This run uses the IHP SG13G2 PDK with a modified .lib file. The gates' delay, capacitance and power values were changed, so the results differ from those of the original IHP SG13G2. The other PDK files (.lef, .gds, wire RC) are unchanged.

===== config.mk =====
export PLATFORM = ihp-sg13g2
export DESIGN_NAME = line_buffer_kxk_flat
export DESIGN_NICKNAME = d
export VERILOG_FILES = /design/src/rtl/line_buffer_kxk_if.sv /design/src/rtl/line_buffer_kxk.sv /design/src/flat_wrapper.sv
export SDC_FILE = /design/constraint.sdc
export NUM_CORES = 1
export LEC_CHECK = 0
export BUFFER_PORTS_ARGS = -buffer_cell sg13g2_buf_4
export CAP_MARGIN = 20
export CORE_MARGIN = 30
export CORE_UTILIZATION = 60
export CTS_CLUSTER_SIZE = 5
export DETAILED_ROUTE_END_ITERATION = 10
export GPL_TIMING_DRIVEN = 0
export LIB_FILES = /design/modified/sg13g2_stdcell_typ_1p20V_25C.lib
export MAX_ROUTING_LAYER = Metal4
export PLACE_DENSITY = 0.81
export SLEW_MARGIN = 5
export SYNTH_ARGS = -nofsm -noshare
export SYNTH_HDL_FRONTEND = slang
export SYNTH_SLANG_ARGS = --single-unit

===== constraint.sdc =====
create_clock -name clk -period 3 [get_ports clk]
set_input_delay 0.6 -clock clk [delete_from_list [all_inputs] [get_ports clk]]
set_output_delay 0.6 -clock clk [all_outputs]
set_load 0.02 [all_outputs]

===== src/rtl/line_buffer_kxk_if.sv =====
// Pixel-stream in / window-stream out bundle for line_buffer_kxk.
// Optional feature macro: LBUF_COORD_EN adds the o_row/o_col window coordinates.
interface line_buffer_kxk_if #(
    parameter int DATA_W = 8,
    parameter int CH     = 1,
    parameter int K_DIM  = 3,
    parameter int MAX_W  = 32,
    parameter int MAX_H  = 32
);
    // i_en is a pure strobe with no back-pressure: a pixel is taken on every rising edge
    // where i_en=1. o_valid is a one-cycle pulse with no ready; the sink must take it.
    logic                              i_en;
    logic                              i_sof;
    logic [$clog2(MAX_W+1)-1:0]        i_img_w;
    logic [$clog2(MAX_H+1)-1:0]        i_img_h;
    logic [CH*DATA_W-1:0]              i_data;
    logic [K_DIM*K_DIM*CH*DATA_W-1:0]  o_win_flat;
    logic                              o_valid;
    logic                              o_last;
    logic                              o_cfg_err;
`ifdef LBUF_COORD_EN
    logic [$clog2(MAX_H)-1:0]          o_row;
    logic [$clog2(MAX_W)-1:0]          o_col;

    modport master (
        output i_en, i_sof, i_img_w, i_img_h, i_data,
        input  o_win_flat, o_valid, o_last, o_cfg_err, o_row, o_col
    );
    modport slave (
        input  i_en, i_sof, i_img_w, i_img_h, i_data,
        output o_win_flat, o_valid, o_last, o_cfg_err, o_row, o_col
    );
`else
    modport master (
        output i_en, i_sof, i_img_w, i_img_h, i_data,
        input  o_win_flat, o_valid, o_last, o_cfg_err
    );
    modport slave (
        input  i_en, i_sof, i_img_w, i_img_h, i_data,
        output o_win_flat, o_valid, o_last, o_cfg_err
    );
`endif
endinterface


===== src/rtl/line_buffer_kxk.sv =====
// KxK sliding-window generator over a raster pixel stream, K-1 line memories of depth MAX_W.
// Optional feature macro: LBUF_COORD_EN registers the top-left coordinate of each emitted window.
module line_buffer_kxk #(
    parameter int DATA_W = 8,
    parameter int CH     = 1,
    parameter int K_DIM  = 3,
    parameter int MAX_W  = 32,
    parameter int MAX_H  = 32,
    parameter int STRIDE = 1
) (
    input logic              clk,
    input logic              rst_n,
    line_buffer_kxk_if.slave bus
);
    localparam int PIX_W = CH * DATA_W;
    localparam int WIN_W = K_DIM * K_DIM * PIX_W;
    localparam int WW    = $clog2(MAX_W + 1);
    localparam int HW    = $clog2(MAX_H + 1);
    localparam int CW    = $clog2(MAX_W);
    localparam int RW    = $clog2(MAX_H);
    localparam int NL    = K_DIM - 1;

    typedef logic [PIX_W-1:0] pix_t;

    logic [CW-1:0]    col_q, col_d, pos_col;
    logic [RW-1:0]    row_q, row_d, pos_row;
    logic [WW-1:0]    w_q, w_cur;
    logic [HW-1:0]    h_q, h_cur;
    logic             cfg_err_q, err_new, err_cur;
    logic             origin, emit, at_last;
    pix_t             win_q  [K_DIM][K_DIM];
    pix_t             win_d  [K_DIM][K_DIM];
    pix_t             lmem_q [NL][MAX_W];
    logic [WIN_W-1:0] win_flat_d, win_flat_q;
    logic             valid_q, last_q;
`ifdef LBUF_COORD_EN
    logic [RW-1:0]    o_row_q;
    logic [CW-1:0]    o_col_q;
`endif

    // Position of the pixel on the bus: (0,0) on i_sof or after a frame wrap / reset.
    always_comb begin
        origin  = bus.i_sof || (col_q == '0 && row_q == '0);
        err_new = (int'(bus.i_img_w) < K_DIM) || (int'(bus.i_img_w) > MAX_W) ||
                  (int'(bus.i_img_h) < K_DIM) || (int'(bus.i_img_h) > MAX_H);
        if (origin) begin
            w_cur   = err_new ? WW'(MAX_W) : bus.i_img_w;
            h_cur   = err_new ? HW'(MAX_H) : bus.i_img_h;
            err_cur = err_new;
            pos_col = '0;
            pos_row = '0;
        end else begin
            w_cur   = w_q;
            h_cur   = h_q;
            err_cur = cfg_err_q;
            pos_col = col_q;
            pos_row = row_q;
        end
    end

    always_comb begin
        col_d = pos_col;
        row_d = pos_row;
        if (int'(pos_col) == int'(w_cur) - 1) begin
            col_d = '0;
            row_d = (int'(pos_row) == int'(h_cur) - 1) ? '0 : pos_row + RW'(1);
        end else begin
            col_d = pos_col + CW'(1);
        end
    end

    // Rows younger than K-1 would expose line-memory contents from an earlier frame.
    always_comb begin
        emit    = bus.i_en && !err_cur &&
                  (int'(pos_row) >= NL) && (int'(pos_col) >= NL) &&
                  (((int'(pos_row) - NL) % STRIDE) == 0) &&
                  (((int'(pos_col) - NL) % STRIDE) == 0);
        at_last = (int'(pos_row) == int'(h_cur) - 1) && (int'(pos_col) == int'(w_cur) - 1);
    end

    // Window shifts left; the new right column is the K-1 stored rows plus the live pixel.
    always_comb begin
        for (int r = 0; r < K_DIM; r++) begin
            for (int c = 0; c < K_DIM - 1; c++) begin
                win_d[r][c] = win_q[r][c+1];
            end
        end
        for (int r = 0; r < NL; r++) begin
            win_d[r][K_DIM-1] = lmem_q[r][pos_col];
        end
        win_d[NL][K_DIM-1] = bus.i_data;
    end

    always_comb begin
        win_flat_d = '0;
        for (int r = 0; r < K_DIM; r++) begin
            for (int c = 0; c < K_DIM; c++) begin
                win_flat_d[(r*K_DIM+c)*PIX_W +: PIX_W] = win_d[r][c];
            end
        end
    end

    always_ff @(posedge clk or negedge rst_n) begin
        if (!rst_n) begin
            col_q      <= '0;
            row_q      <= '0;
            w_q        <= '0;
            h_q        <= '0;
            cfg_err_q  <= 1'b0;
            valid_q    <= 1'b0;
            last_q     <= 1'b0;
            win_flat_q <= '0;
            for (int r = 0; r < K_DIM; r++) begin
                for (int c = 0; c < K_DIM; c++) begin
                    win_q[r][c] <= '0;
                end
            end
`ifdef LBUF_COORD_EN
            o_row_q    <= '0;
            o_col_q    <= '0;
`endif
        end else begin
            valid_q <= emit;
            last_q  <= emit && at_last;
            if (bus.i_en) begin
                col_q <= col_d;
                row_q <= row_d;
                for (int r = 0; r < K_DIM; r++) begin
                    for (int c = 0; c < K_DIM; c++) begin
                        win_q[r][c] <= win_d[r][c];
                    end
                end
                if (origin) begin
                    w_q       <= w_cur;
                    h_q       <= h_cur;
                    cfg_err_q <= err_cur;
                end
                if (emit) begin
                    win_flat_q <= win_flat_d;
`ifdef LBUF_COORD_EN
                    o_row_q    <= pos_row - RW'(NL);
                    o_col_q    <= pos_col - CW'(NL);
`endif
                end
            end
        end
    end

    // Line memory r=0 holds the oldest row; each accepted pixel pushes its column down by one row.
    always_ff @(posedge clk or negedge rst_n) begin
        if (!rst_n) begin
            for (int r = 0; r < NL; r++) begin
                for (int a = 0; a < MAX_W; a++) begin
                    lmem_q[r][a] <= '0;
                end
            end
        end else if (bus.i_en) begin
            for (int r = 0; r < NL - 1; r++) begin
                lmem_q[r][pos_col] <= lmem_q[r+1][pos_col];
            end
            lmem_q[NL-1][pos_col] <= bus.i_data;
        end
    end

    assign bus.o_win_flat = win_flat_q;
    assign bus.o_valid    = valid_q;
    assign bus.o_last     = last_q;
    assign bus.o_cfg_err  = cfg_err_q;
`ifdef LBUF_COORD_EN
    assign bus.o_row      = o_row_q;
    assign bus.o_col      = o_col_q;
`endif
endmodule

===== src/flat_wrapper.sv =====
// flat-port wrapper written by rule: the top's interface ports become plain ports
module line_buffer_kxk_flat 
#(
    parameter int DATA_W = 8,
    parameter int CH     = 1,
    parameter int K_DIM  = 3,
    parameter int MAX_W  = 32,
    parameter int MAX_H  = 32,
    parameter int STRIDE = 1
)
  (clk, rst_n, bus_i_en, bus_i_sof, bus_i_img_w, bus_i_img_h, bus_i_data, bus_o_win_flat, bus_o_valid, bus_o_last, bus_o_cfg_err);
  line_buffer_kxk_if #(.DATA_W(DATA_W), .CH(CH), .K_DIM(K_DIM), .MAX_W(MAX_W), .MAX_H(MAX_H)) bus_i ();
  input logic clk;
  input logic rst_n;
  input wire logic [$bits(bus_i.i_en)-1:0] bus_i_en;
  input wire logic [$bits(bus_i.i_sof)-1:0] bus_i_sof;
  input wire logic [$bits(bus_i.i_img_w)-1:0] bus_i_img_w;
  input wire logic [$bits(bus_i.i_img_h)-1:0] bus_i_img_h;
  input wire logic [$bits(bus_i.i_data)-1:0] bus_i_data;
  output wire logic [$bits(bus_i.o_win_flat)-1:0] bus_o_win_flat;
  output wire logic [$bits(bus_i.o_valid)-1:0] bus_o_valid;
  output wire logic [$bits(bus_i.o_last)-1:0] bus_o_last;
  output wire logic [$bits(bus_i.o_cfg_err)-1:0] bus_o_cfg_err;
  assign bus_i.i_en = bus_i_en;
  assign bus_i.i_sof = bus_i_sof;
  assign bus_i.i_img_w = bus_i_img_w;
  assign bus_i.i_img_h = bus_i_img_h;
  assign bus_i.i_data = bus_i_data;
  assign bus_o_win_flat = bus_i.o_win_flat;
  assign bus_o_valid = bus_i.o_valid;
  assign bus_o_last = bus_i.o_last;
  assign bus_o_cfg_err = bus_i.o_cfg_err;
  line_buffer_kxk #(.DATA_W(DATA_W), .CH(CH), .K_DIM(K_DIM), .MAX_W(MAX_W), .MAX_H(MAX_H), .STRIDE(STRIDE)) u_core (.clk(clk), .rst_n(rst_n), .bus(bus_i));
endmodule

===== ihp-sg13g2_excerpts/config.mk =====
# Some lines of ihp-sg13g2/config.mk
# The design's config.mk overrides what is set with ?=.
export DONT_USE_CELLS += \
sg13g2_lgcp_1 \
sg13g2_sighold \
sg13g2_slgcp_1 \
sg13g2_dfrbp_2
export IO_PLACER_V ?= Metal2
export IO_PLACER_H ?= Metal3
export MIN_ROUTING_LAYER    ?= Metal2
export MAX_ROUTING_LAYER    ?= Metal5

===== ihp-sg13g2_excerpts/tech.lef =====
# Some lines of ihp-sg13g2/lef/sg13g2_tech.lef
LAYER Metal2
  TYPE ROUTING ;
  DIRECTION VERTICAL ;
  PITCH 0.48 ;
  WIDTH 0.20 ;
END Metal2
LAYER Metal3
  TYPE ROUTING ;
  DIRECTION HORIZONTAL ;
  PITCH 0.42 ;
  WIDTH 0.20 ;
END Metal3
LAYER Metal4
  TYPE ROUTING ;
  DIRECTION VERTICAL ;
  PITCH 0.48 ;
  WIDTH 0.20 ;
END Metal4
LAYER Metal5
  TYPE ROUTING ;
  DIRECTION HORIZONTAL ;
  PITCH 0.42 ;
  WIDTH 0.20 ;
END Metal5
# Some lines of ihp-sg13g2/lef/sg13g2_stdcell.lef
SITE CoreSite
  CLASS CORE ;
  SIZE 0.48 BY 3.78 ;
END CoreSite

===== ihp-sg13g2_excerpts/setRC.tcl =====
# Some lines of ihp-sg13g2/setRC.tcl
# kohm/um and pF/um, for estimates until the routed wires are extracted.
set_layer_rc -layer Metal2 -resistance 2.53519E-03 -capacitance 1.69121E-04
set_layer_rc -layer Metal3 -resistance 1.54329E-03 -capacitance 1.82832E-04
set_layer_rc -layer Metal4 -resistance 6.31424E-04 -capacitance 1.66454E-04
set_layer_rc -layer Metal5 -resistance 6.84051E-04 -capacitance 8.57431E-05
set_wire_rc -signal -resistance 2.07259E-03 -capacitance 1.73072E-04
set_wire_rc -clock -resistance 2.48603E-03 -capacitance 1.44812E-04

===== ihp-sg13g2_excerpts/modified/cells.lib =====
/* Modified .lib (not the original IHP SG13G2 values) */
/* An excerpt, not the whole library; the values are the modified ones that the flow read. It holds,
   for a selection of cell families, the type with the most total area after synthesis (run 1). It
   also covers part of the worst setup path after synthesis (run 1). Delay tables are given for some
   arcs of that path, cut to the rows and columns near its slews and loads. Where several tables fit
   an arc's edges, the slowest sets its delay; tables that set no delay on this path are left out.
   Further tables are examples, with their first few index points only. Other cells, attributes and
   tables are omitted. */
/* /design/modified/sg13g2_stdcell_typ_1p20V_25C.lib (modified) */
library (sg13g2_stdcell_typ_1p20V_25C) {
  delay_model : table_lookup;
  capacitive_load_unit (1,pf);
  leakage_power_unit : "1pW";
  time_unit : "1ns";
  voltage_unit : "1V";
  input_threshold_pct_fall : 50;
  input_threshold_pct_rise : 50;
  nom_voltage : 1.2;
  output_threshold_pct_fall : 50;
  output_threshold_pct_rise : 50;
  slew_lower_threshold_pct_fall : 20;
  slew_lower_threshold_pct_rise : 20;
  slew_upper_threshold_pct_fall : 80;
  slew_upper_threshold_pct_rise : 80;
  power_lut_template (POWER_7x7ds1) {
    variable_1 : input_transition_time;
    variable_2 : total_output_net_capacitance;
  }
  lu_table_template (TIMING_DELAY_7x7ds1) {
    variable_1 : input_net_transition;
    variable_2 : total_output_net_capacitance;
  }
  power_lut_template (passive_POWER_7x1ds1) {
    variable_1 : input_transition_time;
  }
  cell (sg13g2_a21oi_2) {
    area : 14.5152;
    pin (Y) {
      direction : "output";
      function : "!((A1*A2)+B1)";
      timing () {
        related_pin : "A1";
        timing_sense : negative_unate;
        timing_type : combinational;
        cell_fall (TIMING_DELAY_7x7ds1) {
          index_1 ("0.0966, 0.174, 0.3294");
          index_2 ("0.001, 0.0468");
          values ( \
            "0.0739197, 0.203766", \
            "0.0935717, 0.246487", \
            "0.12058, 0.314206" \
          );
        }
      }
    }
    pin (A1) {
      direction : "input";
      capacitance : 0.005348;
      rise_capacitance : 0.00529746;
      fall_capacitance : 0.00539852;
    }
    pin (A2) {
      direction : "input";
      capacitance : 0.00559386;
      rise_capacitance : 0.00567765;
      fall_capacitance : 0.00551006;
    }
    pin (B1) {
      direction : "input";
      capacitance : 0.0051889;
      rise_capacitance : 0.00531912;
      fall_capacitance : 0.00505868;
    }
  }
  cell (sg13g2_a22oi_1) {
    area : 10.8486;
    cell_leakage_power : 108.315;
    pin (Y) {
      direction : "output";
      function : "!((A1*A2)+(B1*B2))";
      internal_power () {
        related_pin : "B2";
        rise_power (POWER_7x7ds1) {
          index_1 ("0.0186, 0.0966");
          index_2 ("0.001, 0.0234, 0.039");
          values ( \
            "0.00270429, 0.00295965, 0.00294732", \
            "0.00242755, 0.00272335, 0.00278649" \
          );
        }
      }
    }
    pin (A1) {
      direction : "input";
      capacitance : 0.00285532;
      rise_capacitance : 0.00283412;
      fall_capacitance : 0.00287652;
    }
    pin (A2) {
      direction : "input";
      capacitance : 0.00284803;
      rise_capacitance : 0.0028953;
      fall_capacitance : 0.00280078;
    }
    pin (B1) {
      direction : "input";
      capacitance : 0.00279484;
      rise_capacitance : 0.00292105;
      fall_capacitance : 0.00266864;
    }
    pin (B2) {
      direction : "input";
      capacitance : 0.00277416;
      rise_capacitance : 0.00283249;
      fall_capacitance : 0.00271584;
    }
  }
  cell (sg13g2_and2_2) {
    area : 10.8864;
    pin (X) {
      direction : "output";
      function : "(A*B)";
      timing () {
        related_pin : "A";
        timing_sense : positive_unate;
        timing_type : combinational;
        cell_fall (TIMING_DELAY_7x7ds1) {
          index_1 ("0.0186, 0.0966, 0.174");
          index_2 ("0.001, 0.0468, 0.078");
          values ( \
            "0.0969111, 0.185976, 0.235102", \
            "0.149942, 0.240474, 0.289872", \
            "0.186325, 0.279697, 0.329007" \
          );
        }
      }
    }
    pin (A) {
      direction : "input";
      capacitance : 0.002234;
      rise_capacitance : 0.00223752;
      fall_capacitance : 0.00223047;
    }
    pin (B) {
      direction : "input";
      capacitance : 0.00224683;
      rise_capacitance : 0.00229804;
      fall_capacitance : 0.00219563;
    }
  }
  cell (sg13g2_and4_2) {
    area : 16.3296;
    cell_leakage_power : 190.149;
    pin (X) {
      direction : "output";
      function : "(A*B*C*D)";
    }
    pin (A) {
      direction : "input";
      capacitance : 0.00208883;
      rise_capacitance : 0.00208116;
      fall_capacitance : 0.00209651;
    }
    pin (B) {
      direction : "input";
      capacitance : 0.00219347;
      rise_capacitance : 0.00222791;
      fall_capacitance : 0.00215904;
    }
    pin (C) {
      direction : "input";
      capacitance : 0.00219154;
      rise_capacitance : 0.00223414;
      fall_capacitance : 0.00214895;
    }
    pin (D) {
      direction : "input";
      capacitance : 0.00219745;
      rise_capacitance : 0.00224832;
      fall_capacitance : 0.00214658;
    }
  }
  cell (sg13g2_buf_2) {
    area : 9.072;
    cell_leakage_power : 163.391;
    pin (X) {
      direction : "output";
      function : "A";
    }
    pin (A) {
      direction : "input";
      capacitance : 0.00275022;
      rise_capacitance : 0.00279615;
      fall_capacitance : 0.0027043;
    }
  }
  cell (sg13g2_buf_4) {
    area : 14.5152;
    pin (X) {
      direction : "output";
      function : "A";
      timing () {
        related_pin : "A";
        timing_sense : positive_unate;
        timing_type : combinational;
        cell_rise (TIMING_DELAY_7x7ds1) {
          index_1 ("0.0186, 0.0966, 0.174");
          index_2 ("0.001, 0.0936");
          values ( \
            "0.0921215, 0.190414", \
            "0.146331, 0.24616", \
            "0.18469, 0.287734" \
          );
        }
      }
    }
    pin (A) {
      direction : "input";
      capacitance : 0.00388726;
      rise_capacitance : 0.00405216;
      fall_capacitance : 0.00372237;
    }
  }
  cell (sg13g2_dfrbpq_1) {
    area : 48.9888;
    cell_leakage_power : 403.308;
    pin (Q) {
      direction : "output";
      function : "IQ";
      timing () {
        related_pin : "CLK";
        timing_sense : non_unate;
        timing_type : rising_edge;
        cell_rise (TIMING_DELAY_7x7ds1) {
          index_1 ("0.0186, 0.0966, 0.174");
          index_2 ("0.001, 0.0234, 0.039");
          values ( \
            "0.257915, 0.365567, 0.437039", \
            "0.319907, 0.428508, 0.500171", \
            "0.362261, 0.470662, 0.542307" \
          );
        }
      }
    }
    pin (CLK) {
      direction : "input";
      capacitance : 0.00304665;
      rise_capacitance : 0.00326629;
      fall_capacitance : 0.0027904;
      internal_power () {
        rise_power (passive_POWER_7x1ds1) {
          index_1 ("0.0186, 0.0966, 0.174");
          values ( \
            "0.0166807, 0.0160974, 0.0161372" \
          );
        }
      }
    }
    pin (D) {
      direction : "input";
      capacitance : 0.00156158;
      rise_capacitance : 0.00155048;
      fall_capacitance : 0.00157269;
    }
    pin (RESET_B) {
      direction : "input";
      capacitance : 0.00559533;
      rise_capacitance : 0.00560625;
      fall_capacitance : 0.00558622;
    }
    ff (IQ,IQN) {
      clear : "RESET_B'";
      clocked_on : "CLK";
      next_state : "D";
    }
  }
  cell (sg13g2_inv_1) {
    area : 5.4432;
    cell_leakage_power : 34.6518;
    pin (Y) {
      direction : "output";
      function : "!(A)";
      timing () {
        related_pin : "A";
        timing_sense : negative_unate;
        timing_type : combinational;
        cell_rise (TIMING_DELAY_7x7ds1) {
          index_1 ("0.0186, 0.0966, 0.174");
          index_2 ("0.001, 0.0234");
          values ( \
            "0.0324922, 0.134137", \
            "0.0629368, 0.201259", \
            "0.0781457, 0.254427" \
          );
        }
      }
    }
    pin (A) {
      direction : "input";
      capacitance : 0.00321154;
      rise_capacitance : 0.0032695;
      fall_capacitance : 0.0031536;
    }
  }
  cell (sg13g2_mux2_1) {
    area : 18.144;
    cell_leakage_power : 275.9;
    pin (X) {
      direction : "output";
      function : "(!S*A0)+(S*A1)";
      timing () {
        related_pin : "A0";
        timing_sense : positive_unate;
        timing_type : combinational;
        cell_rise (TIMING_DELAY_7x7ds1) {
          index_1 ("0.0186, 0.0966");
          index_2 ("0.001, 0.0234");
          values ( \
            "0.107312, 0.203237", \
            "0.155551, 0.251927" \
          );
        }
      }
      internal_power () {
        related_pin : "S";
        rise_power (POWER_7x7ds1) {
          index_1 ("0.0186, 0.0966");
          index_2 ("0.001, 0.0234");
          values ( \
            "0.0121629, 0.0126729", \
            "0.0120405, 0.0125246" \
          );
        }
      }
    }
    pin (A0) {
      direction : "input";
      capacitance : 0.00261372;
      rise_capacitance : 0.00265363;
      fall_capacitance : 0.0025738;
    }
    pin (A1) {
      direction : "input";
      capacitance : 0.00271153;
      rise_capacitance : 0.00275129;
      fall_capacitance : 0.00267178;
    }
    pin (S) {
      direction : "input";
      capacitance : 0.00474729;
      rise_capacitance : 0.00479079;
      fall_capacitance : 0.00470379;
    }
  }
  cell (sg13g2_nand2_1) {
    area : 7.2576;
    cell_leakage_power : 64.184;
    pin (Y) {
      direction : "output";
      function : "!(A*B)";
    }
    pin (A) {
      direction : "input";
      capacitance : 0.00291479;
      rise_capacitance : 0.00295692;
      fall_capacitance : 0.00287266;
    }
    pin (B) {
      direction : "input";
      capacitance : 0.0030079;
      rise_capacitance : 0.00312699;
      fall_capacitance : 0.0028888;
    }
  }
  cell (sg13g2_nand3_1) {
    area : 9.072;
    pin (Y) {
      direction : "output";
      function : "!(A*B*C)";
      timing () {
        related_pin : "B";
        timing_sense : negative_unate;
        timing_type : combinational;
        cell_fall (TIMING_DELAY_7x7ds1) {
          index_1 ("0.0186, 0.0966, 0.174");
          index_2 ("0.001, 0.0234");
          values ( \
            "0.0634446, 0.224485", \
            "0.0943681, 0.265447", \
            "0.11476, 0.302987" \
          );
        }
      }
    }
    pin (A) {
      direction : "input";
      capacitance : 0.00290857;
      rise_capacitance : 0.0029449;
      fall_capacitance : 0.00287224;
    }
    pin (B) {
      direction : "input";
      capacitance : 0.00303958;
      rise_capacitance : 0.00314606;
      fall_capacitance : 0.00293311;
    }
    pin (C) {
      direction : "input";
      capacitance : 0.00300896;
      rise_capacitance : 0.00313125;
      fall_capacitance : 0.00288667;
    }
  }
  cell (sg13g2_nor2_1) {
    area : 7.2576;
    cell_leakage_power : 50.5833;
    pin (Y) {
      direction : "output";
      function : "!(A+B)";
    }
    pin (A) {
      direction : "input";
      capacitance : 0.00352719;
      rise_capacitance : 0.00349413;
      fall_capacitance : 0.00356025;
    }
    pin (B) {
      direction : "input";
      capacitance : 0.00338611;
      rise_capacitance : 0.00347161;
      fall_capacitance : 0.00330059;
    }
  }
  cell (sg13g2_nor3_1) {
    area : 9.072;
    pin (Y) {
      direction : "output";
      function : "!(A+B+C)";
      timing () {
        related_pin : "A";
        timing_sense : negative_unate;
        timing_type : combinational;
        cell_rise (TIMING_DELAY_7x7ds1) {
          index_1 ("0.0186, 0.0966, 0.174");
          index_2 ("0.001, 0.0234");
          values ( \
            "0.0951906, 0.341746", \
            "0.126902, 0.3757", \
            "0.14616, 0.402607" \
          );
        }
      }
    }
    pin (A) {
      direction : "input";
      capacitance : 0.00349274;
      rise_capacitance : 0.00344535;
      fall_capacitance : 0.00354011;
    }
    pin (B) {
      direction : "input";
      capacitance : 0.00350582;
      rise_capacitance : 0.00349467;
      fall_capacitance : 0.00351698;
    }
    pin (C) {
      direction : "input";
      capacitance : 0.00336256;
      rise_capacitance : 0.00345237;
      fall_capacitance : 0.00327275;
    }
  }
  cell (sg13g2_o21ai_1) {
    area : 9.072;
    cell_leakage_power : 130.439;
    pin (Y) {
      direction : "output";
      function : "!((A1+A2)*B1)";
      timing () {
        related_pin : "A1";
        timing_sense : negative_unate;
        timing_type : combinational;
        cell_rise (TIMING_DELAY_7x7ds1) {
          index_1 ("0.0186, 0.0966");
          index_2 ("0.001, 0.0234");
          values ( \
            "0.0842203, 0.28177", \
            "0.120139, 0.3226" \
          );
        }
      }
    }
    pin (A1) {
      direction : "input";
      capacitance : 0.00289953;
      rise_capacitance : 0.00297919;
      fall_capacitance : 0.00281987;
    }
    pin (A2) {
      direction : "input";
      capacitance : 0.00287292;
      rise_capacitance : 0.00303368;
      fall_capacitance : 0.00271215;
    }
    pin (B1) {
      direction : "input";
      capacitance : 0.00276028;
      rise_capacitance : 0.00283767;
      fall_capacitance : 0.00268289;
    }
  }
  cell (sg13g2_or2_1) {
    area : 9.072;
    cell_leakage_power : 82.7244;
    pin (X) {
      direction : "output";
      function : "(A+B)";
    }
    pin (A) {
      direction : "input";
      capacitance : 0.00207375;
      rise_capacitance : 0.00206581;
      fall_capacitance : 0.00208168;
    }
    pin (B) {
      direction : "input";
      capacitance : 0.00192958;
      rise_capacitance : 0.00197313;
      fall_capacitance : 0.00188603;
    }
  }
  cell (sg13g2_or4_1) {
    area : 14.5152;
    pin (X) {
      direction : "output";
      function : "(A+B+C+D)";
      timing () {
        related_pin : "C";
        timing_sense : positive_unate;
        timing_type : combinational;
        cell_fall (TIMING_DELAY_7x7ds1) {
          index_1 ("0.0186, 0.0966, 0.174");
          index_2 ("0.001, 0.0234");
          values ( \
            "0.251019, 0.381844", \
            "0.289716, 0.421506", \
            "0.321979, 0.455058" \
          );
        }
      }
    }
    pin (A) {
      direction : "input";
      capacitance : 0.00217379;
      rise_capacitance : 0.00218486;
      fall_capacitance : 0.00216273;
    }
    pin (B) {
      direction : "input";
      capacitance : 0.00209761;
      rise_capacitance : 0.00212709;
      fall_capacitance : 0.00206813;
    }
    pin (C) {
      direction : "input";
      capacitance : 0.00207009;
      rise_capacitance : 0.00211291;
      fall_capacitance : 0.00202727;
    }
    pin (D) {
      direction : "input";
      capacitance : 0.00200112;
      rise_capacitance : 0.00208872;
      fall_capacitance : 0.00191353;
    }
  }
  cell (sg13g2_xnor2_1) {
    area : 14.5152;
    cell_leakage_power : 229.825;
    pin (Y) {
      direction : "output";
      function : "!(A^B)";
    }
    pin (A) {
      direction : "input";
      capacitance : 0.0059591;
      rise_capacitance : 0.00599428;
      fall_capacitance : 0.00592392;
    }
    pin (B) {
      direction : "input";
      capacitance : 0.00539361;
      rise_capacitance : 0.00541619;
      fall_capacitance : 0.00537103;
    }
  }
  cell (sg13g2_xor2_1) {
    area : 14.5152;
    pin (X) {
      direction : "output";
      function : "(A^B)";
      timing () {
        related_pin : "A";
        timing_sense : positive_unate;
        timing_type : combinational;
        when : "!B";
        cell_fall (TIMING_DELAY_7x7ds1) {
          index_1 ("0.0186, 0.0966");
          index_2 ("0.001, 0.0234");
          values ( \
            "0.139374, 0.237212", \
            "0.185365, 0.284815" \
          );
        }
      }
    }
    pin (A) {
      direction : "input";
      capacitance : 0.00608999;
      rise_capacitance : 0.00616247;
      fall_capacitance : 0.00601749;
    }
    pin (B) {
      direction : "input";
      capacitance : 0.00544375;
      rise_capacitance : 0.00552978;
      fall_capacitance : 0.00535772;
    }
  }
}

# results with the modified .lib
; ---- Word level (Yosys, flattened, before mapping)
; Cells that the tools add are included.
[classes]
order_cmp = 8
reduce_logical = 16
n_eq_ne = 2
addsub = 4
bitwise = 1
mux = 20
[op_table]
columns = operator, count
row1 = 256-bit bitwise mux, 2
row2 = 8-bit binary-select mux with 5-bit select, 2
row3 = 6-bit by 32-bit equality test with 1-bit output, 2
row4 = 8-bit demux with 5-bit select, 1
row5 = 8-bit two-way mux, 5
row6 = 5-bit two-way mux, 5
row7 = 6-bit two-way mux, 4
row8 = "6-bit by 1-bit subtractor with 7-bit output, second input constant", 2
row9 = "6-bit greater-than comparator, second input constant", 2
row10 = "6-bit by 2-bit < comparator with 1-bit output, second input constant", 2
row11 = "5-bit by 1-bit adder with 5-bit output, second input constant", 2
row12 = "5-bit by 2-bit greater-or-equal comparator with 1-bit output, second input constant", 2
row13 = 5-bit logical NOT, 2
row14 = 1-bit logical AND, 7
row15 = "6-bit greater-or-equal comparator, second input constant", 1
row16 = "6-bit by 1-bit < comparator with 1-bit output, second input constant", 1
row17 = 5-bit inverter with 6-bit output, 1
row18 = 1-bit logical OR, 4
row19 = 2-bit AND reduction, 2
row20 = 1-bit logical NOT, 1
row21 = 1-bit two-way mux, 1
[totals]
register_bits = 657
inputBits = 24

; ---- Logic depth before layout (Yosys ltp)
; Gate-level depths: netlist (run 1).
[logic_depth]
ltp_word = 10
mapped_depth = 16
ltp_nobuf = 10

; ---- Worst setup path after synthesis (run 1)
; No wires, ideal clock.
[synth_path]
kind = input -> register
from = input bus_i_img_w[3]
to = register u_core.row_q[3]
arrival_ns = 2.536
setup_slack_ns = 0.261
cell_stages = 15
setup_time_ns = 0.203
path_cell_list = nor3_1 nand3_1 buf_4 a22oi_1 buf_4 a22oi_1 buf_4 xor2_1 a21oi_1 a21oi_2 buf_8 and2_2 buf_8 or4_1 nand3_1
[synth_via]
elab_chain_cells = 10
word_cells_on_any_way = 15
cone_classes = 2 x add/sub / 2 x order compare / 2 x eq/ne / 6 x mux / 3 x reduce/logical
[synth_rtl]
columns = element, line_no
row1 = from (decl), flat_wrapper.sv:17  ; input wire logic [$bits(bus_i.i_img_w)-1:0] bus_i_img_w;
row2 = 6-bit by 2-bit < comparator with 1-bit output / 6-bit greater-than comparator (equally long branches), line_buffer_kxk.sv:44  ; err_new = (int'(bus.i_img_w) < K_DIM) || (int'(bus.i_img_w) > MAX_W) ||
row3 = 1-bit logical OR (2 in a row), line_buffer_kxk.sv:44
row4 = 1-bit logical OR, line_buffer_kxk.sv:45  ; (int'(bus.i_img_h) < K_DIM) || (int'(bus.i_img_h) > MAX_H);
row5 = 6-bit two-way mux, line_buffer_kxk.sv:48  ; h_cur = err_new ? HW'(MAX_H) : bus.i_img_h;
row6 = 6-bit two-way mux, line_buffer_kxk.sv:46  ; if (origin) begin
row7 = 6-bit by 1-bit subtractor with 7-bit output, line_buffer_kxk.sv:66  ; row_d = (int'(pos_row) == int'(h_cur) - 1) ? '0 : pos_row + RW'(1);
row8 = 6-bit by 32-bit equality test with 1-bit output, line_buffer_kxk.sv:66
row9 = 5-bit two-way mux, line_buffer_kxk.sv:66
row10 = 5-bit two-way mux *, line_buffer_kxk.sv:64  ; if (int'(pos_col) == int'(w_cur) - 1) begin
row11 = to (signal assigned), line_buffer_kxk.sv:127  ; row_q <= row_d;
row12 = to (decl), line_buffer_kxk.sv:26  ; logic [RW-1:0] row_q, row_d, pos_row;
; Mark *: on every way between the ends. The rest lies on a longest branch, timed or not.
; A chain may end at the register's enable or synchronous reset.

; ---- Final worst setup path (run 1)
[layout_path]
from = register u_core.col_q[0]
to = register u_core.lmem_q[275] in the netlist's numbering
[layout_via]
elab_chain_cells = 10
word_cells_on_any_way = 14
cone_classes = 2 x order compare / 7 x mux / 1 x bitwise / 4 x reduce/logical
[layout_rtl]
columns = element, line_no
row1 = from (decl), line_buffer_kxk.sv:25  ; logic [CW-1:0] col_q, col_d, pos_col;
row2 = from (signal assigned), line_buffer_kxk.sv:126  ; col_q <= col_d;
row3 = 5-bit logical NOT, line_buffer_kxk.sv:43  ; origin = bus.i_sof || (col_q == '0 && row_q == '0);
row4 = 1-bit logical AND, line_buffer_kxk.sv:43
row5 = 1-bit logical OR, line_buffer_kxk.sv:43
row6 = 5-bit two-way mux *, line_buffer_kxk.sv:46
row7 = 5-bit inverter with 6-bit output (implied by the code) *, line_buffer_kxk.sv:159  ; lmem_q[r][pos_col] <= lmem_q[r+1][pos_col];
row8 = 6-bit greater-or-equal comparator (implied by the code) / 6-bit by 1-bit < comparator with 1-bit output (equally long branches), line_buffer_kxk.sv:159
row9 = 1-bit logical AND (implied by the code), line_buffer_kxk.sv:159
row10 = 8-bit two-way mux (implied by the code), line_buffer_kxk.sv:159
row11 = 8-bit demux with 5-bit select, line_buffer_kxk.sv:159
row12 = 256-bit bitwise mux *, line_buffer_kxk.sv:159
row13 = "to (signal, indexed assignment)", line_buffer_kxk.sv:159
row14 = "to (signal, indexed assignment)", line_buffer_kxk.sv:161  ; lmem_q[NL-1][pos_col] <= bus.i_data;
row15 = to (decl), line_buffer_kxk.sv:33  ; pix_t lmem_q [NL][MAX_W];
; Mark *: on every way between the ends. The rest lies on a longest branch, timed or not. The select of a mux whose other input is x is not followed.

; ---- The excerpt's cells in the synthesized netlist (run 1)
[synth_cell_usage]
columns = lib_cell, count, area_um2
row1 = dfrbpq_1, 657, 32185.6
row2 = mux2_1, 586, 10632.4
row3 = a22oi_1, 213, 2310.8
row4 = buf_2, 112, 1016.1
row5 = o21ai_1, 94, 852.8
row6 = nor2_1, 98, 711.2
row7 = nand2_1, 97, 704.0
row8 = buf_4, 32, 464.5
row9 = nand3_1, 40, 362.9
row10 = nor3_1, 21, 190.5
row11 = inv_1, 23, 125.2
row12 = or2_1, 12, 108.9
row13 = xnor2_1, 4, 58.1
row14 = and4_2, 3, 49.0
row15 = a21oi_2, 3, 43.5
row16 = or4_1, 1, 14.5
row17 = xor2_1, 1, 14.5
row18 = and2_2, 1, 10.9
row19 = other types (19), 390, 4037.0
row20 = total, 2388, 53892.3

; ---- Worst setup path after synthesis (run 1), arc by arc
; No wires, ideal clock.
[synth_launch]
kind = input -> register
port_arrival_ns = 0.6000
[synth_arcs]
columns = lib_cell, pins, edges, input_transition_ns, output_load_pF, arc_delay_ns, t_out_ns
row1 = nor3_1, A -> Y, fall -> rise, 0.0000, 0.0056, 0.1386, 0.7386
row2 = nand3_1, B -> Y, rise -> fall, 0.1345, 0.0037, 0.1262, 0.8647
row3 = buf_4, A -> X, fall -> fall, 0.0820, 0.0110, 0.1298, 0.9946
row4 = a22oi_1, A2 -> Y, fall -> rise, 0.0336, 0.0040, 0.0987, 1.0932
row5 = buf_4, A -> X, rise -> rise, 0.0902, 0.0302, 0.1733, 1.2665
row6 = a22oi_1, B2 -> Y, rise -> fall, 0.0639, 0.0037, 0.0718, 1.3383
row7 = buf_4, A -> X, fall -> fall, 0.0715, 0.0140, 0.1260, 1.4642
row8 = xor2_1, A -> X, fall -> fall, 0.0358, 0.0028, 0.1574, 1.6217
row9 = a21oi_1, A1 -> Y, fall -> rise, 0.0832, 0.0082, 0.1308, 1.7524
row10 = a21oi_2, A1 -> Y, rise -> fall, 0.1143, 0.0088, 0.1016, 1.8540
row11 = buf_8, A -> X, fall -> fall, 0.0705, 0.0333, 0.1290, 1.9830
row12 = and2_2, A -> X, fall -> fall, 0.0385, 0.0088, 0.1257, 2.1087
row13 = buf_8, A -> X, fall -> fall, 0.0421, 0.0109, 0.1011, 2.2098
row14 = or4_1, C -> X, fall -> fall, 0.0268, 0.0029, 0.2661, 2.4759
row15 = nand3_1, C -> Y, fall -> rise, 0.0637, 0.0016, 0.0604, 2.5362
[synth_path_end]
arrival_ns = 2.5362
t_required_ns = 2.7973
setup_slack_ns = 0.2611

# results with the modified .lib
==> impl_metrics.yaml, run 1 <==
sta:
  finalCriticalPeriod_ns: 4.22
  grt_setup_unrepaired: "true"
  period_share_pct: 141
  worst_slack_ns: -1.22
  hold_viol_final: 0
  fin_tns_setup_ns: -201.42
  whs_ns: 0.287
  setup_viol: 390
  skew_ns: 0.0400
  fmax_mhz: 237
  worst_pin_slew_ns: 1.19
  drv_fanout: 1
  finalMaxSlewViolations: 0
  slew_headroom_pct: 52.4
floorplanning:
  rows: 79
  pin_count: 99
  coreArea_um2: 89300
  die-height_um: 360
  die_w_um: 360
  nWellTaps: 0
  dieArea_um2: 129000
  start_util_pct: 60.4
status:
  violations: "design-rule violations, max-fanout violations, negative setup slack"
  outcome: "finished with violations"
setup_path:
  cp_max_fo: 8
  critPathCaptureType: "flip-flop"
  worst_ep_required_time_ns: 3.35
  worstSetupPathType: "flip-flop to flip-flop"
  crit_arrival_ns: 4.57
  start_kind: "flip-flop"
synth:
  ys_seq_area_share_pct: 59.7
  synth.area.top_cells: "dfrbpq_1, mux2_1, a22oi_1"
  synth_fp_nets: 2412
  yosys_warnings: 1
  syn_avg_cell_area_um2: 22.6
  yosys.area.top_type: "dfrbpq_1"
  syn_area_um2: 53900
  synthDistinctLibCells: 37
  syn_inst: 2388
  synth_top_area_share_pct: 59.7
  ys_ff_latch: 657
detailed_routing:
  wl_per_cell_um: 71.5
  drtIter0Drc: 6153
  viasPerCell: 9.96
  drt-total-wl_um: 225000
  drc: 104
  via_count: 31392
  ant_nets: 0
  first_pass_iters: 11
cts:
  cts_num_sinks: 657
  clk_path_buf_depth: 4
  cts_htree_levels: 5
  clock-root-buffer: "buf_16"
  hold_buffers: 0
  cts_tree: "done"
  clk_pin_slew_worst_paths_ns: 0.04
  clk_latency_ns: 0.59
  cts_buffers: 181
global_routing:
  overflow: 0
  grt_max_degree: 17
  grt_pass1_vias: 26732
  antenna_found_initial: 0
  grt_pass1_wl_um: 260000
  grt_usage_pct: 25.3
worst_hold_path:
  holdCritPathClass: "input pin to flip-flop"
layout:
  area_growth_syn_to_layout_pct: 36.4
  drive_gt1_share_pct: 27.4
  multi_input_area_um2: 19700
  n_fill_cell: 1736
  regArea_um2: 32200
  final_cell_area_um2: 73500
  diodes: 0
  final_nets: 3174
placed_design:
  io_buffers: 86
  gp_congestion: 0.657
  place_ws_ns: -2.37
  dpl.hpwl_um: 107000
  dpl-instance-area_um2: 57600
power:
  p_leak_nw: 1630
  powerDensity_nw_per_um2: 606
  peakVddDrop_uv: 9740
flow_run:
  drv_cap: 0
[what timing repair did]
item / CTS / global route
pin swaps: 57 / 115
setup buffers: 95 / 86
setup endpoints to repair: 612 / 382
gates resized for setup: 543 / 361
gates cloned: 0 / 0
[state kept, by name (all words and copies together), names as in the netlist]
register	count
u_core.bus.o_last	1
u_core.w_q	6
u_core.win_d	48
u_core.bus.o_valid	1
u_core.bus.o_cfg_err	1
u_core.row_q	5
u_core.bus.o_win_flat	72
u_core.lmem_q	512
u_core.col_q	5
u_core.h_q	6
[cells in the mapped netlist, drive strengths merged]
library cell  number
nor4              14
dfrbpq           657
nand2b             8
or2               12
a21o              12
buf              261
and4               4
and2               4
nand4              6
nor2b              8
o21ai             94
nand3             40
a22oi            213
xnor2              4
or3                3
or4                1
a221oi            41
nand3b             2
xor2               1
a21oi            167
nand2             97
nor2              99
nor3              21
and3               3
mux4               4
mux2             586
inv               26
[where the power goes]
| part | switching [mW] | total (mW) | internal [mW] |
|---|---|---|---|
| clock network | 4.19 | 15.4 | 11.2 |
| registers | 0.886 | 21.8 | 20.9 |
| logic | 3.35 | 7.34 | 3.99 |
[logic make-up after synthesis]
family / after synthesis / share of synthesized area [%]
and+or+nand+nor: 322 / 4.97
DFF: 657 / 59.7
buffers and inverters: 287 / 5.06
AOI/OAI and AO/OA: 527 / 10.1
xor gates and xnor gates: 5 / 0.135
muxes: 590 / 20.0
[through the flow]
step,util [%],total power [mW],instances
floorplan,-,23.6,2388
global placement,61.8,25.2,2474
detailed placement,64.5,25.3,2807
CTS,78.1,41.1,3080
global route,82.3,44.6,3153
finish,82.3,44.5,3153
[layer usage]
metal	GRT usage, %	routed length [µm]
Metal5	-	0
Metal4	4.78	50600
Metal2	43.4	83200
Metal3	27.2	91600
[path summary, 6_finish.rpt]
path | start | end | slack, ns | depth (start not counted)
hold reg to reg | u_core.lmem_q[342] | u_core.lmem_q[342] | 0.49 | 2
setup / recovery | u_core.col_q[0] | u_core.lmem_q[275] | -1.22 | 15
min in group asynchronous | rst_n | u_core.lmem_q[315] | 1.40 | 4
max in group asynchronous | rst_n | u_core.bus.o_win_flat[49] | 0.08 | 7
setup reg to reg | u_core.col_q[0] | u_core.lmem_q[275] | -1.22 | 15
hold / removal | bus_i_img_h[0] | u_core.h_q[0] | 0.29 | 3
[worst max-delay path, cell delays in order, from the launching register on]
cell and delay, ns:
dfrbpq_2 0.34, buf_8 0.15, buf_8 0.11, buf_16 0.10
buf_1 0.16, mux2_1 0.29, a221oi_1 0.14, nor2_1 0.20
a21oi_1 0.11, nor2_1 0.15, a22oi_1 0.19, a221oi_1 1.03
buf_4 0.51, buf_8 0.15, buf_16 0.11, mux2_1 0.19
[area by class of cell]
| cell class | count | share of cell area, % |
|---|---|---|
| inverters | 26 | 0.222 |
| repair buffers | 589 | 12.6 |
| plain buffers | 251 | 5.16 |
| flip-flops and latches | 657 | 43.8 |
| clock buffers | 186 | 11.4 |
| multi-input cells | 1444 | 26.8 |
[placed cells by master, fill, tap and decap left out, types with 40 or more instances in the layout]
cell | synthesis | routed
buf_16 | 1 | 265
o21ai_1 | 94 | 94
nand2_1 | 97 | 77
a21oi_1 | 164 | 102
dfrbpq_1 | 657 | 654
buf_4 | 32 | 196
buf_8 | 13 | 141
mux2_1 | 586 | 585
a22oi_1 | 213 | 213
a221oi_1 | 41 | 41
a21oi_2 | 3 | 65
buf_1 | 103 | 308
nor2_1 | 98 | 79
nand3_1 | 40 | 40
buf_2 | 112 | 116
Note: power is estimated with default switching activity, not from simulation.
==> run 2, diff against run 1 <==
- CORE_MARGIN: 30 -> 35
# results with the modified .lib
==> impl_metrics.yaml, run 2 (synthesis gave the netlist of run 1 again) <==
sta:
  skew_ns: 0.0499
  period_share_pct: 120
  setup_viol: 389
  fmax_mhz: 277
  hold_viol_final: 0
  finalCriticalPeriod_ns: 3.61
  drv_fanout: 1
  worst_pin_slew_ns: 0.891
  fin_tns_setup_ns: -84.43
  finalMaxSlewViolations: 0
  worst_slack_ns: -0.606
  slew_headroom_pct: 64.5
  grt_setup_unrepaired: "true"
power:
  peakVddDrop_uv: 17800
  p_seq_share_pct: 50.2
  sw_frac_of_total_pct: 18.6
  p_int_mw: 35.3
  switching_power_mw: 8.05
  clkPwrFrac_pct: 35.4
  powerDensity_nw_per_um2: 604
  p_leak_nw: 1590
  comb_power_share_pct: 14.3
flow_run:
  drv_cap: 0
setup_path:
  worst_ep_required_time_ns: 3.36
  crit_arrival_ns: 3.97
  path_common_cell: "buf_8"
  slowest_delay_ns: 0.74
  worstSetupPathType: "flip-flop to flip-flop"
  cp_max_fo: 8
  critPathCaptureType: "flip-flop"
  cp_cell_sequence: "buf_8 > buf_2 > buf_8 > buf_1 > buf_8 > o21ai_1 > a22oi_1 > o21ai_1 > buf_4 > buf_8 > buf_16 > mux2_1"
  start_kind: "flip-flop"
  cp_top_family: "buffers and inverters"
  path_buf_inv: 8
  crit_path_top_delay_cell: "o21ai_1"
detailed_routing:
  viasPerCell: 9.83
  wl_per_cell_um: 68.3
  drtIter0Drc: 5747
  first_pass_iters: 11
  drt-total-wl_um: 215000
  drc: 5
  via_count: 30910
  ant_nets: 0
placed_design:
  dpl-instance-area_um2: 57600
  io_buffers: 86
  dpl.hpwl_um: 108000
  gp_congestion: 0.637
floorplanning:
  die-height_um: 370
  coreArea_um2: 88300
  rows: 78
  dieArea_um2: 137000
  die_w_um: 370
  pin_count: 99
  start_util_pct: 61.0
  nWellTaps: 0
layout:
  drive_gt1_share_pct: 25.6
  largest_register_ffs: 512
  final_common_cell: "dfrbpq_1"
  layout_common_cells: "dfrbpq_1, mux2_1, buf_1"
  largest-register: "u_core.lmem_q"
  final_cell_area_um2: 71700
  final_nets: 3166
  area_growth_syn_to_layout_pct: 33.0
  diodes: 0
  n_fill_cell: 1995
global_routing:
  grt_max_degree: 17
  overflow: 0
  grt_pass1_vias: 26517
  grt_pass1_wl_um: 257000
  antenna_found_initial: 0
  grt_usage_pct: 23.1
cts:
  clk_path_buf_depth: 4
  cts_buffers: 181
  clock-root-buffer: "buf_16"
  cts_num_sinks: 657
  cts_htree_levels: 5
  hold_buffers: 0
  clk_pin_slew_worst_paths_ns: 0.03
  clk_latency_ns: 0.60
  cts_tree: "done"
status:
  violations: "design-rule violations, max-fanout violations, negative setup slack"
  outcome: "finished with violations"
worst_hold_path:
  holdCritPathClass: "input pin to flip-flop"
-- run 2: cell types whose count changed in the layout (fill, tap and decap cells not counted), sizes merged --
cell | previous run | this run
buf | 1026 | 1018
-- run 2: timing repair --
item | 4_1_cts | 5_1_grt
setup buffers | 66 | 91
gates cloned | 0 | 0
setup endpoints to repair | 612 | 373
gates resized for setup | 492 | 265
pin swaps | 58 | 110
-- run 2: final timing paths --
kind | startpoint | endpoint | depth (start not counted) | slack [ns]
max | u_core.col_q[1] | u_core.lmem_q[308] | 12 | -0.61
min | bus_i_img_h[0] | u_core.h_q[0] | 3 | 0.33
max reg2reg | u_core.col_q[1] | u_core.lmem_q[308] | 12 | -0.61
min reg2reg | u_core.lmem_q[465] | u_core.lmem_q[465] | 1 | 0.52
max in group asynchronous | rst_n | u_core.w_q[1] | 8 | -0.10
min in group asynchronous | rst_n | u_core.win_d[69] | 4 | 1.22
-- run 2: cell type report --
cell class	instances	area [µm²]	area share, %
flip-flops and latches	657	32200	44.9
plain buffers	251	3420	4.78
inverters	26	169	0.235
multi-input cells	1444	19600	27.3
clock buffers	186	8420	11.7
repair buffers	581	7920	11.0
-- run 2: power by group through the flow --
stage	Sequential [mW]	Clock, mW	Combinational, mW
6_report	21.8	15.4	6.21
5_1_grt	21.8	15.5	6.22
4_1_cts	21.5	14.8	4.67
3_5_place_dp	21.6	0	3.74
3_3_place_gp	21.9	0	3.37
2_1_floorplan	21.5	0	2.07
-- run 2: stage by stage --
| step | cells | hold WS (ns) | total power, mW | util (%) | setup slack, ns |
|---|---|---|---|---|---|
| 6_report | 3145 | 0.331 | 43.3 | 81.2 | -0.606 |
| 5_1_grt | 3145 | 0.275 | 43.4 | 81.2 | -0.526 |
| 4_1_cts | 3063 | 0.267 | 40.9 | 78.2 | -0.0279 |
| 3_5_place_dp | 2813 | 0.440 | 25.4 | 65.2 | -2.39 |
| 3_3_place_gp | 2474 | 0.430 | 25.2 | 62.4 | -4.11 |
| 2_1_floorplan | 2388 | 0.417 | 23.6 | - | 0.261 |
-- run 2: worst min-delay path, stage by stage --
cell     delay [ns]
buf_4          0.09
nand2_1        0.05
o21ai_1        0.08
-- run 2: metal layers --
| metal | part of all wire, % | track usage (%) | wire, µm |
|---|---|---|---|
| Metal2 | 38 | 39.7 | 81200 |
| Metal3 | 40 | 24.9 | 86500 |
| Metal4 | 22 | 4.21 | 47200 |
| Metal5 | 0 | - | 0 |
